`config.mk`:
```
export PLATFORM = asap7
export DESIGN_NAME = bf_io_bridge_flat
export DESIGN_NICKNAME = d
export VERILOG_FILES = /design/src/rtl/bf_io_bridge_pkg.sv /design/src/rtl/bf_io_bridge_if.sv /design/src/rtl/bf_io_bridge_fifo.sv /design/src/rtl/bf_io_bridge.sv /design/src/flat_wrapper.sv
export SDC_FILE = /design/constraint.sdc
export NUM_CORES = 1
export LEC_CHECK = 0
export BUFFER_PORTS_ARGS = -buffer_cell BUFx2_ASAP7_75t_R
export CAP_MARGIN = 20
export CORE_MARGIN = 2
export CORE_UTILIZATION = 60
export CORNER = BC
export DETAILED_ROUTE_END_ITERATION = 8
export PLACE_DENSITY = 0.8
export SLEW_MARGIN = 0
export SYNTH_ARGS = -nofsm -noshare
export SYNTH_HDL_FRONTEND = slang
export SYNTH_HIERARCHICAL = 1
export SYNTH_MINIMUM_KEEP_SIZE = 0
export SYNTH_SLANG_ARGS = --single-unit
export TNS_END_PERCENT = 50
```
`constraint.sdc`:
```
# times in ps, capacitances in fF
create_clock -name clk -period 930 [get_ports clk]
set_input_delay 139.5 -clock clk [delete_from_list [all_inputs] [get_ports clk]]
set_output_delay 139.5 -clock clk [all_outputs]
set_load 0.5 [all_outputs]
```
`src/rtl/bf_io_bridge_pkg.sv`:
```
// Shared definitions for the brainfuck I/O bridge: drain FSM encodings,
// the default core step divider and the FIFO level-width helper.
package bf_io_bridge_pkg;

    // UART drain sequencer states.
    typedef enum logic [1:0] {
        ST_IDLE  = 2'd0,
        ST_START = 2'd1,
        ST_BUSY  = 2'd2
    } drain_state_e;

    // System clocks per core step in the real build.
    localparam int CE_DIV_DEFAULT = 8388608;

    // A level counter must represent 0..depth inclusive.
    function automatic int lvl_w(input int depth);
        return $clog2(depth) + 1;
    endfunction

endpackage

```
`src/rtl/bf_io_bridge_if.sv`:
```
// Core-side and UART-side signals of the I/O bridge.
// slave: the bridge itself; master: the core/UART environment.
interface bf_io_bridge_if #(
    parameter int DATA_W = 8
);
    logic              cpu_ce;
    logic              stall;
    logic [DATA_W-1:0] out_data;
    logic              out_en;
    logic              in_req;
    logic [DATA_W-1:0] in_data;
    logic              in_valid;
    logic [DATA_W-1:0] tx_data;
    logic              tx_start;
    logic              tx_ready;
    logic [DATA_W-1:0] rx_data;
    logic              rx_valid;

    modport slave (
        output cpu_ce, stall, in_data, in_valid, tx_data, tx_start,
        input  out_data, out_en, in_req, tx_ready, rx_data, rx_valid
    );

    modport master (
        input  cpu_ce, stall, in_data, in_valid, tx_data, tx_start,
        output out_data, out_en, in_req, tx_ready, rx_data, rx_valid
    );
endinterface

```
`src/rtl/bf_io_bridge_fifo.sv`:
```
// bf_byte_fifo: small registered byte FIFO with a combinational head.
// Pointers carry one extra wrap bit so level = wptr - rptr covers 0..DEPTH.
module bf_byte_fifo #(
    parameter int DATA_W = 8,
    parameter int DEPTH  = 4,
    localparam int AW    = $clog2(DEPTH)
) (
    input  logic              clk,
    input  logic              rstn,
    input  logic              push_i,
    input  logic              pop_i,
    input  logic [DATA_W-1:0] wdata_i,
    output logic [DATA_W-1:0] head_o,
    output logic              full_o,
    output logic              empty_o,
    output logic [AW:0]       level_o
);
    logic [DEPTH-1:0][DATA_W-1:0] mem_q;
    logic [AW:0]                  wptr_q;
    logic [AW:0]                  rptr_q;

    assign level_o = wptr_q - rptr_q;
    assign full_o  = (level_o == (AW+1)'(DEPTH));
    assign empty_o = (wptr_q == rptr_q);
    assign head_o  = mem_q[rptr_q[AW-1:0]];

    // Storage and pointers; storage is cleared so an empty head reads as 0.
    always_ff @(posedge clk or negedge rstn) begin
        if (!rstn) begin
            mem_q  <= '0;
            wptr_q <= '0;
            rptr_q <= '0;
        end else begin
            if (push_i) begin
                mem_q[wptr_q[AW-1:0]] <= wdata_i;
                wptr_q                <= wptr_q + 1'b1;
            end
            if (pop_i) begin
                rptr_q <= rptr_q + 1'b1;
            end
        end
    end
endmodule

```
`src/rtl/bf_io_bridge.sv`:
```
// bf_io_bridge: core clock-enable divider, stdout TX FIFO drained to the
// UART transmitter, and stdin RX FIFO fed by the UART receiver.
// Optional terminal echo of received bytes: define BF_IO_ECHO_EN.
module bf_io_bridge
    import bf_io_bridge_pkg::*;
#(
    parameter int DATA_W   = 8,
    parameter int TX_DEPTH = 16,
    parameter int RX_DEPTH = 4,
    parameter int CE_DIV   = CE_DIV_DEFAULT
) (
    input  logic                       clk,
    input  logic                       rstn,
    bf_io_bridge_if.slave              io,
    output logic [lvl_w(TX_DEPTH)-1:0] tx_level,
    output logic                       rx_overflow
`ifdef BF_IO_ECHO_EN
    ,
    output logic                       echo_drop
`endif
);
    localparam int            CW   = $clog2(CE_DIV);
    localparam logic [CW-1:0] TERM = CW'(CE_DIV - 1);

    logic [CW-1:0]              cnt_q, cnt_d;
    logic                       at_term, stall, cpu_ce;
    logic                       core_push;
    logic                       tx_push, tx_pop, tx_full, tx_empty;
    logic [DATA_W-1:0]          tx_wdata, tx_head, tx_data_q;
    logic                       rx_push, rx_pop, rx_full, rx_empty;
    logic [DATA_W-1:0]          rx_head;
    logic [lvl_w(RX_DEPTH)-1:0] rx_level;
    logic                       rx_overflow_q;
    logic                       tx_start;
    drain_state_e               state_q, state_d;

    // Core step enable: the counter parks at terminal count while stalled.
    assign stall   = (io.out_en && tx_full) || (io.in_req && rx_empty);
    assign at_term = (cnt_q == TERM);
    assign cpu_ce  = at_term && !stall;
    assign cnt_d   = at_term ? (stall ? cnt_q : '0) : cnt_q + 1'b1;

    // Divider count register.
    always_ff @(posedge clk or negedge rstn) begin
        if (!rstn) cnt_q <= '0;
        else       cnt_q <= cnt_d;
    end

    // Core requests take effect only on the step they were held for.
    assign core_push = cpu_ce && io.out_en;
    assign rx_pop    = cpu_ce && io.in_req;
    // A full RX FIFO still accepts a byte when the core pops in the same cycle.
    assign rx_push   = io.rx_valid && (!rx_full || rx_pop);

`ifdef BF_IO_ECHO_EN
    logic echo_ok, echo_drop_q;
    // The core owns the TX write port when both want it; echo yields.
    assign echo_ok   = rx_push && !core_push && !tx_full;
    assign tx_push   = core_push || echo_ok;
    assign tx_wdata  = core_push ? io.out_data : io.rx_data;
    assign echo_drop = echo_drop_q;

    // Sticky flag for any received byte that could not be echoed.
    always_ff @(posedge clk or negedge rstn) begin
        if (!rstn)                    echo_drop_q <= 1'b0;
        else if (rx_push && !echo_ok) echo_drop_q <= 1'b1;
    end
`else
    assign tx_push  = core_push;
    assign tx_wdata = io.out_data;
`endif

    // Sticky flag for received bytes lost to a full RX FIFO.
    always_ff @(posedge clk or negedge rstn) begin
        if (!rstn)                                 rx_overflow_q <= 1'b0;
        else if (io.rx_valid && rx_full && !rx_pop) rx_overflow_q <= 1'b1;
    end

    bf_byte_fifo #(.DATA_W(DATA_W), .DEPTH(TX_DEPTH)) u_tx_fifo (
        .clk     (clk),
        .rstn    (rstn),
        .push_i  (tx_push),
        .pop_i   (tx_pop),
        .wdata_i (tx_wdata),
        .head_o  (tx_head),
        .full_o  (tx_full),
        .empty_o (tx_empty),
        .level_o (tx_level)
    );

    bf_byte_fifo #(.DATA_W(DATA_W), .DEPTH(RX_DEPTH)) u_rx_fifo (
        .clk     (clk),
        .rstn    (rstn),
        .push_i  (rx_push),
        .pop_i   (rx_pop),
        .wdata_i (io.rx_data),
        .head_o  (rx_head),
        .full_o  (rx_full),
        .empty_o (rx_empty),
        .level_o (rx_level)
    );

    // Drain sequencer state and the byte latched for the transmitter.
    always_ff @(posedge clk or negedge rstn) begin
        if (!rstn) begin
            state_q   <= ST_IDLE;
            tx_data_q <= '0;
        end else begin
            state_q <= state_d;
            if (tx_pop) tx_data_q <= tx_head;
        end
    end

    // Drain sequencer: latch+pop when idle, pulse start, wait for the UART to go busy.
    always_comb begin
        state_d  = state_q;
        tx_pop   = 1'b0;
        tx_start = 1'b0;
        unique case (state_q)
            ST_IDLE: begin
                if (!tx_empty && io.tx_ready) begin
                    tx_pop  = 1'b1;
                    state_d = ST_START;
                end
            end
            ST_START: begin
                tx_start = 1'b1;
                state_d  = ST_BUSY;
            end
            ST_BUSY: begin
                if (!io.tx_ready) state_d = ST_IDLE;
            end
            default: state_d = ST_IDLE;
        endcase
    end

    assign io.cpu_ce   = cpu_ce;
    assign io.stall    = stall;
    assign io.in_data  = rx_head;
    assign io.in_valid = (rx_level != '0);
    assign io.tx_data  = tx_data_q;
    assign io.tx_start = tx_start;
    assign rx_overflow = rx_overflow_q;
endmodule

```
`src/flat_wrapper.sv`:
```
// flat-port wrapper written by rule: the top's interface ports become plain ports
module bf_io_bridge_flat import bf_io_bridge_pkg::*;
#(
    parameter int DATA_W   = 8,
    parameter int TX_DEPTH = 16,
    parameter int RX_DEPTH = 4,
    parameter int CE_DIV   = CE_DIV_DEFAULT
)
  (clk, rstn, tx_level, rx_overflow, io_cpu_ce, io_stall, io_in_data, io_in_valid, io_tx_data, io_tx_start, io_out_data, io_out_en, io_in_req, io_tx_ready, io_rx_data, io_rx_valid);
  bf_io_bridge_if #(.DATA_W(DATA_W)) io_i ();
  input  logic clk;
  input  logic rstn;
  output logic [lvl_w(TX_DEPTH)-1:0] tx_level;
  output logic rx_overflow;
  output wire logic [$bits(io_i.cpu_ce)-1:0] io_cpu_ce;
  output wire logic [$bits(io_i.stall)-1:0] io_stall;
  output wire logic [$bits(io_i.in_data)-1:0] io_in_data;
  output wire logic [$bits(io_i.in_valid)-1:0] io_in_valid;
  output wire logic [$bits(io_i.tx_data)-1:0] io_tx_data;
  output wire logic [$bits(io_i.tx_start)-1:0] io_tx_start;
  input wire logic [$bits(io_i.out_data)-1:0] io_out_data;
  input wire logic [$bits(io_i.out_en)-1:0] io_out_en;
  input wire logic [$bits(io_i.in_req)-1:0] io_in_req;
  input wire logic [$bits(io_i.tx_ready)-1:0] io_tx_ready;
  input wire logic [$bits(io_i.rx_data)-1:0] io_rx_data;
  input wire logic [$bits(io_i.rx_valid)-1:0] io_rx_valid;
  assign io_cpu_ce = io_i.cpu_ce;
  assign io_stall = io_i.stall;
  assign io_in_data = io_i.in_data;
  assign io_in_valid = io_i.in_valid;
  assign io_tx_data = io_i.tx_data;
  assign io_tx_start = io_i.tx_start;
  assign io_i.out_data = io_out_data;
  assign io_i.out_en = io_out_en;
  assign io_i.in_req = io_in_req;
  assign io_i.tx_ready = io_tx_ready;
  assign io_i.rx_data = io_rx_data;
  assign io_i.rx_valid = io_rx_valid;
  bf_io_bridge #(.DATA_W(DATA_W), .TX_DEPTH(TX_DEPTH), .RX_DEPTH(RX_DEPTH), .CE_DIV(CE_DIV)) u_core (.clk(clk), .rstn(rstn), .io(io_i), .tx_level(tx_level), .rx_overflow(rx_overflow));
endmodule
```
==> results of run 1 <==
per-layer routing:
metal / GRT usage (%) / part of all wire, %
M2: 23.0 / 36
M3: 17.5 / 49
M6: 0 / 0
M4: 1.66 / 13
M7: 0 / 0
M5: 1.55 / 2.5
power groups by stage:
stage,logic (mW),registers [mW],clock network [mW]
4_1_cts,0.155,0.349,0.323
6_report,0.155,0.350,0.322
2_1_floorplan,0.145,0.342,0
3_3_place_gp,0.152,0.355,0
3_5_place_dp,0.154,0.356,0
5_1_grt,0.163,0.351,0.335
final timing paths:
path                                                           end  slack (ps)                                   start  cells after the start
min reg2reg                         u_core/rx_overflow$_DFFE_PN0P_          38          u_core/rx_overflow$_DFFE_PN0P_                      1
min in group asynchronous    u_core/u_rx_fifo/mem_q[5]$_DFFE_PN0P_          79                                    rstn                      1
min                                 u_core/rx_overflow$_DFFE_PN0P_          38          u_core/rx_overflow$_DFFE_PN0P_                      1
max in group asynchronous  u_core/u_tx_fifo/mem_q[116]$_DFFE_PN0P_         704                                    rstn                      2
max reg2reg                 u_core/u_tx_fifo/wptr_q[4]$_DFFE_PN0P_         461  u_core/u_rx_fifo/rptr_q[1]$_DFFE_PN0P_                      8
max                                                      io_cpu_ce         417  u_core/u_rx_fifo/rptr_q[1]$_DFFE_PN0P_                      5
metrics by stage:
step                total power [mW]  std cells  utilization, %  area [um^2]
global placement               0.508       1393            64.4          171
detailed placement             0.510       1393            64.4          171
finish                         0.826       1438            67.1          178
floorplan                      0.487       1310               -          172
CTS                            0.827       1438            67.1          178
global route                   0.849       1438            67.1          178
sequential cells by signal, indices dropped and copies added, names as in the netlist:
name                     count
u_core/u_rx_fifo/rptr_q      3
u_core/state_q               2
u_core/u_tx_fifo/mem_q     128
u_core/u_rx_fifo/mem_q      32
u_core/io.tx_data            8
u_core/u_tx_fifo/wptr_q      5
u_core/u_tx_fifo/rptr_q      5
u_core/cnt_q                23
u_core/rx_overflow           1
u_core/u_rx_fifo/wptr_q      3
synthesized netlist by cell type (all sizes together), types with 17 or more instances:
cell type and number:
OA211 48, DFFASRHQN 210, AO21 152, OA21 82
AND4 17, XOR2 19, XNOR2 18, NOR2 110
OR3 26, AND2 41, BUF 87, NAND2 99
OR4 21, INV 99
cell families after synthesis:
family                   after synthesis  share of synthesized area, %
adder cells (fa/ha/maj)                6                         0.571
AO/OA/AOI/OAI                        315                          19.4
flip-flops                           210                          48.7
XOR/XNOR                              37                          3.66
other                                  3                        0.0803
buffers and inverters                186                          8.00
AND/OR/NAND/NOR                      346                          19.6
area by class of cell:
cell class,count,area share (%)
well taps,120,1.96
inverters,99,2.56
repair buffers,50,2.12
tie cells,210,5.15
flip-flops and latches,210,44.6
clock buffers,38,3.74
clock inverters,7,0.335
multi-input cells,704,39.5
==> results by group, run 1 <==
STA
  • Fmax: 1.95 GHz
  • RSZ-0062 raised after global routing: false
  • Count of pins over their slew limit: 0
  • Final Hold Viols: 0
  • Final WS setup: 417 ps
  • Worst Clk Skew: 5.09 ps
  • Final Cycle Share: 55.1%
  • # setup viols final: 0
  • Rel. slew slack: 17.0%
  • Slew @ Worst Pin: 266 ps
  • Final setup TNS: 0 ps
  • WHS: 37.7 ps
  • Period minus WS final: 513 ps

Power
  • Clock power frac: 38.9%
  • Leak pwr: 101 nW
  • Comb pwr share: 18.7%
  • PwrDens: 4630 mW/mm^2
  • IR drop worst, VDD: 4560 uV
  • Sequential share of power: 42.3%
  • Sw Ratio: 28.5%
  • Internal power: 591 uW
  • NetSw: 235 uW

Floorplan
  • Initial Util: 61.4%
  • Num rows: 60
  • Width of the die: 20.5 um
  • IO Pins: 48
  • Die ar.: 420 um^2
  • Core Area: 266 um^2
  • Die height: 20.5 um

Placed design
  • Final GP Congestion: 0.578
  • IO buf count: 47
  • Final HPWL DP: 2.07 mm
  • Pre-CTS setup slack: 465 ps

Synth
  • Synthesized flop and latch total: 210
  • Netlist cell types: 47
  • Asr flop ratio synth: 100%
  • Register area share after synthesis: 48.7%
  • Ys flop type: DFFASRHQNx1
  • Avg Cell Area, Syn: 0.148 um^2
  • Top-area cell type share of the netlist area: 48.7%
  • YS warnings: 35
  • Post-Syn Area: 163 um^2
  • Top cells by area, synth: DFFASRHQNx1, AO21x1, NOR2x1
  • Cells after Synth: 1103
  • Post-synth top area cell: DFFASRHQNx1

Global route
  • First-pass GRT wire length: 4.94 mm
  • GR Overflow Total: 0
  • GRT Util Overall: 8.92%
  • Vias in the first global route: 9274
  • Largest net degree at the start of global routing: 123

Worst setup path
  • Worst endpoint required time: 791 ps
  • Setup CP Type: reg -> out
  • CP max-delay cell: DFFASRHQNx1
  • CP Cell Sequence: FAx1 > AND3x1 > AOI22x1 > AND4x1 > BUFx2
  • Worst Path Arrival: 373 ps
  • Critical Path End Type: primary output
  • Critical path fanouts, max: 34
  • CP max stage delay: 130 ps
  • CP top delay family: flip-flops
  • CP startpoint kind: flip-flop
  • Crit path buffers/inverters: 1

Routing
  • DRT Pass-1 Iters: 4
  • M3 Wirelength: 1.53 mm
  • Post-Route WL: 3.13 mm
  • DR WL/cell: 2.18 um
  • WL M2: 1.12 mm
  • Residual DRC: 0
  • M4 routed WL: 409 um
  • Final ANT Viol Nets: 0
  • Number of vias per cell: 7.42
  • Vias: 10700
  • Iteration-0 DRC Markers: 324

Clock tree
  • Skew-Pair Late Insertion Delay: 72 ps
  • CTS Buf Count: 25
  • Clk slew on worst S/H paths: 13 ps
  • Clk sink count: 210
  • Post-CTS Resized: 0
  • Postcts setup bufs: 0
  • H-tree depth: 1
  • CTS tree: built
  • Hold-fix buffer count after cts: 0
  • Max Root-Sink Buffers: 3
  • CTS Root Cell: BUFx4

Cells and area
  • Nets: 1324
  • Area growth from synthesis to layout: 9.24%
  • Share of layout cells above drive strength 1: 25.7%
  • Filler instances: 1385
  • Antenna Cells: 0
  • Multi-input gate area in the final layout: 70.6 um^2
  • Commonest cells after routing, fill and taps aside: DFFASRHQNx1, TIEHIx1, AO21x1, NOR2x1, NAND2x1
  • Sequential cell area: 79.6 um^2

Job
  • Max-cap violations: 0

Min path
  • Worst hold path class: reg -> reg

Status
  • Outcome: finished clean
No activity file was read; power rests on OpenSTA's default activity.
==> run 2: changes to the inputs <==
CORE_UTILIZATION = 56   (was 60)
PLACE_DENSITY = 0.78   (was 0.8)
clock period = 431 ps   (was 930 ps; I/O delays follow)
==> run 2 against run 1 <==
  * The flow now finishes with violations (max-slew violations)
  * Critical path depth increased by 9
  * Wire length decreased by 0.29%
  * Sequential power increased by 110%
  * Flip-flop and latch count unchanged
  * Combinational power increased by 130%
  * Worst hold slack got worse by 32 ps
  * Core utilization decreased by 3.9 points
  * Sequential share of layout area decreased by 0.39 points
  * Worst setup slack got worse by 390 ps
  * Critical path type is now reg -> reg
  * Critical endpoint is now u_core/u_tx_fifo/mem_q[44]$_DFFE_PN0P_
==> results by group, run 2 (synthesis results as in run 1) <==
Cells and area
  • Final Non-Filler Cells: 1456
  • Commonest cells after routing, fill and taps aside: DFFASRHQNx1, TIEHIx1, AO21x1, NOR2x1, NAND2x1
  • Max reg flops: 128
  • Largest regs: u_core/u_tx_fifo/mem_q (128), u_core/u_rx_fifo/mem_q (32), u_core/cnt_q (23)
  • Top reg by flops: u_core/u_tx_fifo/mem_q
  • Share of layout cells above drive strength 1: 26.5%
  • Area growth from synthesis to layout: 10.2%
  • Filler instances: 1535
  • Nets: 1339
  • Antenna Cells: 0

Global route
  • GR Overflow Total: 0
  • GRT Util Overall: 8.40%
  • First-pass GRT wire length: 4.93 mm
  • Largest net degree at the start of global routing: 107
  • Vias in the first global route: 9499

Power
  • IR drop worst, VDD: 5330 uV
  • Post-route total power: 1.79 mW
  • PwrDens: 9930 mW/mm^2
  • Leak pwr: 103 nW

Status
  • Outcome: finished with violations
  • Failing checks: max-slew violations

Routing
  • Final ANT Viol Nets: 0
  • Post-Route WL: 3.12 mm
  • WL M2: 1.17 mm
  • M4 routed WL: 367 um
  • DRT Pass-1 Iters: 4
  • DR WL/cell: 2.15 um
  • Vias: 10600
  • M3 Wirelength: 1.52 mm
  • Residual DRC: 0
  • Number of vias per cell: 7.28
  • Iteration-0 DRC Markers: 340
  • Max Used Layer: M5

Worst setup path
  • Worst Path Arrival: 460 ps
  • CP Cell Sequence: INVx3 > AND2x2 > FAx1 > MAJx2 > MAJx2 > XOR2x2 > AND2x2 > AOI22x1 > AND4x1 > AND2x2 > INVx1 > OR5x1 > NAND2x1 > OA21x2
  • Crit path buffers/inverters: 2
  • CP top delay family: simple AND/OR/NAND/NOR gates
  • Critical path fanouts, max: 16
  • Worst r2r src: u_core/u_tx_fifo/rptr_q[0]$_DFFE_PN0P_
  • CP startpoint kind: flip-flop
  • Reg2Reg Depth: 14
  • CP max stage delay: 72 ps
  • Reg2Reg Setup Slack: 26 ps
  • Setup CP Type: reg -> reg
  • Worst endpoint required time: 485 ps
  • CP Launch Point: u_core/u_tx_fifo/rptr_q[0]$_DFFE_PN0P_
  • Most frequent CP cell: AND2x2
  • Critical Path End Type: flip-flop
  • Worst setup endpoint: u_core/u_tx_fifo/mem_q[44]$_DFFE_PN0P_
  • WP depth: 14
  • Reg-to-reg critical path endpoint: u_core/u_tx_fifo/mem_q[44]$_DFFE_PN0P_
  • CP max-delay cell: OR5x1

STA
  • Rel. slew slack: -0.757%
  • Worst Clk Skew: 5.95 ps
  • Period minus WS final: 405 ps
  • Final setup TNS: 0 ps
  • Final Hold Viols: 0
  • RSZ-0062 raised after global routing: false
  • Final WS setup: 25.5 ps
  • # setup viols final: 0
  • Slew @ Worst Pin: 322 ps
  • Fmax: 2.47 GHz
  • Count of pins over their slew limit: 10
  • Final Cycle Share: 94.1%

Clock tree
  • Clk sink count: 210
  • CTS tree: built
  • Post-CTS Resized: 0
  • CTS Root Cell: BUFx4
  • Clk slew on worst S/H paths: 12 ps
  • H-tree depth: 1
  • Hold-fix buffer count after cts: 0
  • CTS Buf Count: 24
  • Postcts setup bufs: 0
  • Max Root-Sink Buffers: 3
  • Skew-Pair Late Insertion Delay: 72 ps

Floorplan
  • Die ar.: 444 um^2
  • IO Pins: 48
  • Num rows: 62
  • Core Area: 285 um^2
  • Die height: 21.1 um
  • Width of the die: 21.1 um
  • Initial Util: 57.4%

Placed design
  • Pre-CTS setup slack: 34.1 ps
  • Final HPWL DP: 2.14 mm
  • Placed cell count: 1413
  • Final GP Congestion: 0.570
  • IO buf count: 47

Min path
  • Worst hold path class: in -> reg

Job
  • Max-cap violations: 0
run 2: layout make-up:
| cell class | count | area, um^2 | area share [%] |
|---|---|---|---|
| Sequential cell | 210 | 79.6 | 44.2 |
| Inverter | 99 | 4.56 | 2.53 |
| Tap cell | 124 | 3.62 | 2.01 |
| Clock buffer | 42 | 7.17 | 3.98 |
| Multi-Input combinational cell | 704 | 70.6 | 39.2 |
| Timing Repair Buffer | 66 | 5.23 | 2.91 |
| Clock inverter | 1 | 0.0875 | 0.0486 |
| Tie cell | 210 | 9.19 | 5.10 |
run 2: layer usage:
layer / GRT usage [%] / vias to the layer above
M1: - / 3870
M2: 21.4 / 5966
M3: 16.6 / 688
M4: 1.81 / 73
M5: 1.26 / 0
M6: 0 / 0
M7: 0 / -
run 2: worst min-delay path: cells and delay by family:
family          cells  cell delay, ps
compound gates      1               6
buf+inv             2              18
run 2: how the worst min path moves through the flow:
stage	start	to	cells after the start	slack [ps]
floorplan	u_core/rx_overflow$_DFFE_PN0P_	u_core/rx_overflow$_DFFE_PN0P_	1	36
detailed placement	u_core/rx_overflow$_DFFE_PN0P_	u_core/rx_overflow$_DFFE_PN0P_	1	37
global route	io_tx_ready	u_core/state_q[0]$_DFFE_PN0P_	2	2
finish	io_rx_valid	u_core/rx_overflow$_DFFE_PN0P_	3	6
CTS	io_tx_ready	u_core/state_q[0]$_DFFE_PN0P_	2	4
global placement	u_core/rx_overflow$_DFFE_PN0P_	u_core/rx_overflow$_DFFE_PN0P_	1	37
run 2: metrics by stage:
step	area, um^2	utilization, %	hold WS (ps)
3_5_place_dp	173	60.7	37.2
2_1_floorplan	172	-	35.8
5_1_grt	180	63.2	1.63
6_report	180	63.2	5.92
3_3_place_gp	173	60.7	37.0
4_1_cts	180	63.2	3.56
run 2: power breakdown:
part / total [mW] / internal, mW / switching, mW
sequential: 0.729 / 0.695 / 0.0336
combinational: 0.362 / 0.168 / 0.194
clock: 0.697 / 0.432 / 0.265
==> run 3: changes to the inputs <==
ABC_AREA = 1   (was unset)
CORE_UTILIZATION = 57   (was 56)
PLACE_DENSITY = 0.79   (was 0.78)
==> run 3 against run 2 <==
  * Critical path type is now reg -> out
  * Clock power shrank 12%
  * The run now ends clean
  * Global-route usage up 0.10 points
  * Critical path depth is 1 lower
  * Sequential share of layout area fell by 3.8 points
  * Power shrank 1.2%
==> results by group, run 3 <==
Status
  • Outcome: finished clean

Min path
  • Worst Hold Launch: io_rx_valid
  • Worst hold path class: in -> reg

Worst setup path
  • Most frequent CP cell: INVx1
  • CP Launch Point: u_core/u_tx_fifo/wptr_q[0]$_DFFE_PN0P_
  • CP max stage delay: 55 ps
  • Worst endpoint required time: 366 ps
  • CP max-delay cell: DFFASRHQNx1
  • Worst r2r src: u_core/u_tx_fifo/wptr_q[0]$_DFFE_PN0P_
  • CP startpoint kind: flip-flop
  • Setup CP Type: reg -> out
  • CP Cell Sequence: INVx2 > NOR2x1 > FAx1 > INVx1 > NOR2x1 > OAI21x1 > NAND2x1 > AOI21x1 > AO22x1 > INVx1 > NAND2x1 > INVx1 > BUFx2
  • Critical Path End Type: primary output
  • Worst Path Arrival: 342 ps
  • Critical path fanouts, max: 5

Cells and area
  • Commonest cells after routing, fill and taps aside: DFFASRHQNx1, TIEHIx1, NOR2x1, NAND2x1, OAI21x1
  • Area growth from synthesis to layout: 9.99%
  • Design Area, Final: 197 um^2
  • Top reg by flops: u_core/u_tx_fifo/mem_q
  • Layout Utilization: 63.6%
  • Filler instances: 1600
  • Antenna Cells: 0
  • Largest regs: u_core/u_tx_fifo/mem_q (128), u_core/u_rx_fifo/mem_q (32), u_core/cnt_q (23)
  • Final Non-Filler Cells: 1597
  • Nets: 1476
  • Share of layout cells above drive strength 1: 22.6%
  • Max reg flops: 128

Clock tree
  • Skew-Pair Late Insertion Delay: 73 ps
  • CTS Root Cell: BUFx4
  • CTS tree: built
  • Clk sink count: 210
  • Hold-fix buffer count after cts: 0
  • H-tree depth: 1
  • Max Root-Sink Buffers: 3
  • Clk slew on worst S/H paths: 12 ps
  • CTS Buf Count: 25

Synth
  • Synthesized flop and latch total: 210
  • YS warnings: 35
  • Cells after Synth: 1217
  • Post-Syn Area: 179 um^2
  • Asr flop ratio synth: 100%
  • Post-synth top area cell: DFFASRHQNx1
  • Netlist cell types: 35
  • Most common cell in the netlist: DFFASRHQNx1
  • Register area share after synthesis: 44.4%
  • Top cells by area, synth: DFFASRHQNx1, OAI21x1, NOR2x1
  • Top-area cell type share of the netlist area: 44.4%
  • Avg Cell Area, Syn: 0.147 um^2
  • Post-synth top cells: DFFASRHQNx1, NOR2x1, NAND2x1
  • Ys flop type: DFFASRHQNx1

STA
  • Final WS setup: 23.9 ps
  • Period minus WS final: 407 ps
  • Slew @ Worst Pin: 286 ps
  • RSZ-0062 raised after global routing: false
  • Final Hold Viols: 0
  • # setup viols final: 0
  • Count of pins over their slew limit: 0
  • Final Cycle Share: 94.4%
  • Fmax: 2.46 GHz
  • Final setup TNS: 0 ps
  • Rel. slew slack: 10.7%
  • WHS: 4.29 ps
  • Worst Clk Skew: 5.40 ps

Routing
  • DR WL/cell: 2.09 um
  • Final ANT Viol Nets: 0
  • DRT Pass-1 Iters: 4
  • Residual DRC: 0
  • Vias: 11200
  • Number of vias per cell: 6.98
  • Post-Route WL: 3.34 mm
  • Iteration-0 DRC Markers: 322

Floorplan
  • Num rows: 65
  • Die height: 21.7 um
  • Core Area: 310 um^2
  • Initial Util: 57.8%
  • Width of the die: 21.7 um
  • Die ar.: 472 um^2
  • IO Pins: 48

Power
  • IR drop worst, VDD: 2800 uV
  • Leak pwr: 116 nW
  • Clock power frac: 34.8%
  • Internal power: 1.20 mW
  • Sw Ratio: 32.1%
  • Post-route total power: 1.77 mW
  • PwrDens: 8970 mW/mm^2
  • NetSw: 566 uW
  • Comb pwr share: 22.7%
  • Sequential share of power: 42.6%

Global route
  • GR Overflow Total: 0
  • Vias in the first global route: 10300
  • GRT Util Overall: 8.50%
  • Largest net degree at the start of global routing: 98
  • First-pass GRT wire length: 5.39 mm

Placed design
  • Post-DP Area: 190 um^2
  • Final GP Congestion: 0.567
  • Final HPWL DP: 2.25 mm
  • Pre-CTS setup slack: 50.9 ps
  • Placed cell count: 1552
  • IO buf count: 47

Job
  • Max-cap violations: 0
## run 3: cell count changes in the layout (fill, tap and decap cells not counted), moves of 12 or more
cell     before  now
AND2x2       38    7
AND4x1       16    3
AO21x1      150   18
AOI21x1       9   48
INVx1        92   80
NAND2x1      99  185
NAND2x2       0   25
NOR2x1      108  196
OA211x2      48    0
OA21x2       82  121
OAI21x1       5  159
OR3x1        22    2
OR4x1        17    2
## run 3: worst max-delay path, delay by kind of cell, from the launching register on
family                   cells  cell delay, ps
AO/OA/AOI/OAI                3              47
adder cells (fa/ha/maj)      1              21
flip-flops                   1              55
buffers and inverters        5              82
AND/OR/NAND/NOR              4              63
## run 3: area by class of cell
cell class	count	area, um^2	share of cell area, %
clock buffers	40	5.98	3.03
clock inverters	2	0.423	0.215
inverters	90	4.16	2.11
multi-input cells	846	88.3	44.8
flip-flops and latches	210	79.6	40.4
well taps	130	3.79	1.92
tie cells	210	9.19	4.66
repair buffers	69	5.61	2.85
## run 3: power by group through the flow
stage	registers, mW	logic, mW	clock network [mW]
floorplan	0.765	0.341	0
global placement	0.766	0.397	0
detailed placement	0.767	0.401	0
CTS	0.752	0.403	0.618
global route	0.755	0.425	0.641
finish	0.752	0.400	0.615
## run 3: cells by family after synthesis
family          synth area share (%)
compound gates                  21.3
xor+xnor                        3.50
fa+ha+maj                      0.228
buf+inv                         6.20
flops                           44.4
other cells                   0.0732
simple gates                    24.2
## run 3: final timing paths
kind | cells after the start | end | slack [ps]
max in group asynchronous | 1 | u_core/u_rx_fifo/mem_q[24]$_DFFE_PN0P_ | 337
worst max-delay path | 13 | io_cpu_ce | 24
worst max register to register | 15 | u_core/u_tx_fifo/mem_q[106]$_DFFE_PN0P_ | 46
worst min register to register | 1 | u_core/rx_overflow$_DFFE_PN0P_ | 37
worst min-delay path | 3 | u_core/rx_overflow$_DFFE_PN0P_ | 4
min in group asynchronous | 1 | u_core/cnt_q[5]$_DFFE_PN0P_ | 8
## run 3: routing by layer
layer  vias up  wire [um]  part of all wire (%)  GRT usage (%)
M1        4142          -                     -              -
M2        6355       1270                    38           20.6
M3         598       1720                    51           18.1
M4          56        277                   8.3           1.16
M5           0         69                   2.1           1.27
M6           0          0                     0              0
M7           -          0                     0              0
## run 3: timing repair
item                                    4_1_cts  5_1_grt
setup buffers                                 0        3
endpoints found under the setup margin        0        1
gates resized for setup                       0        0
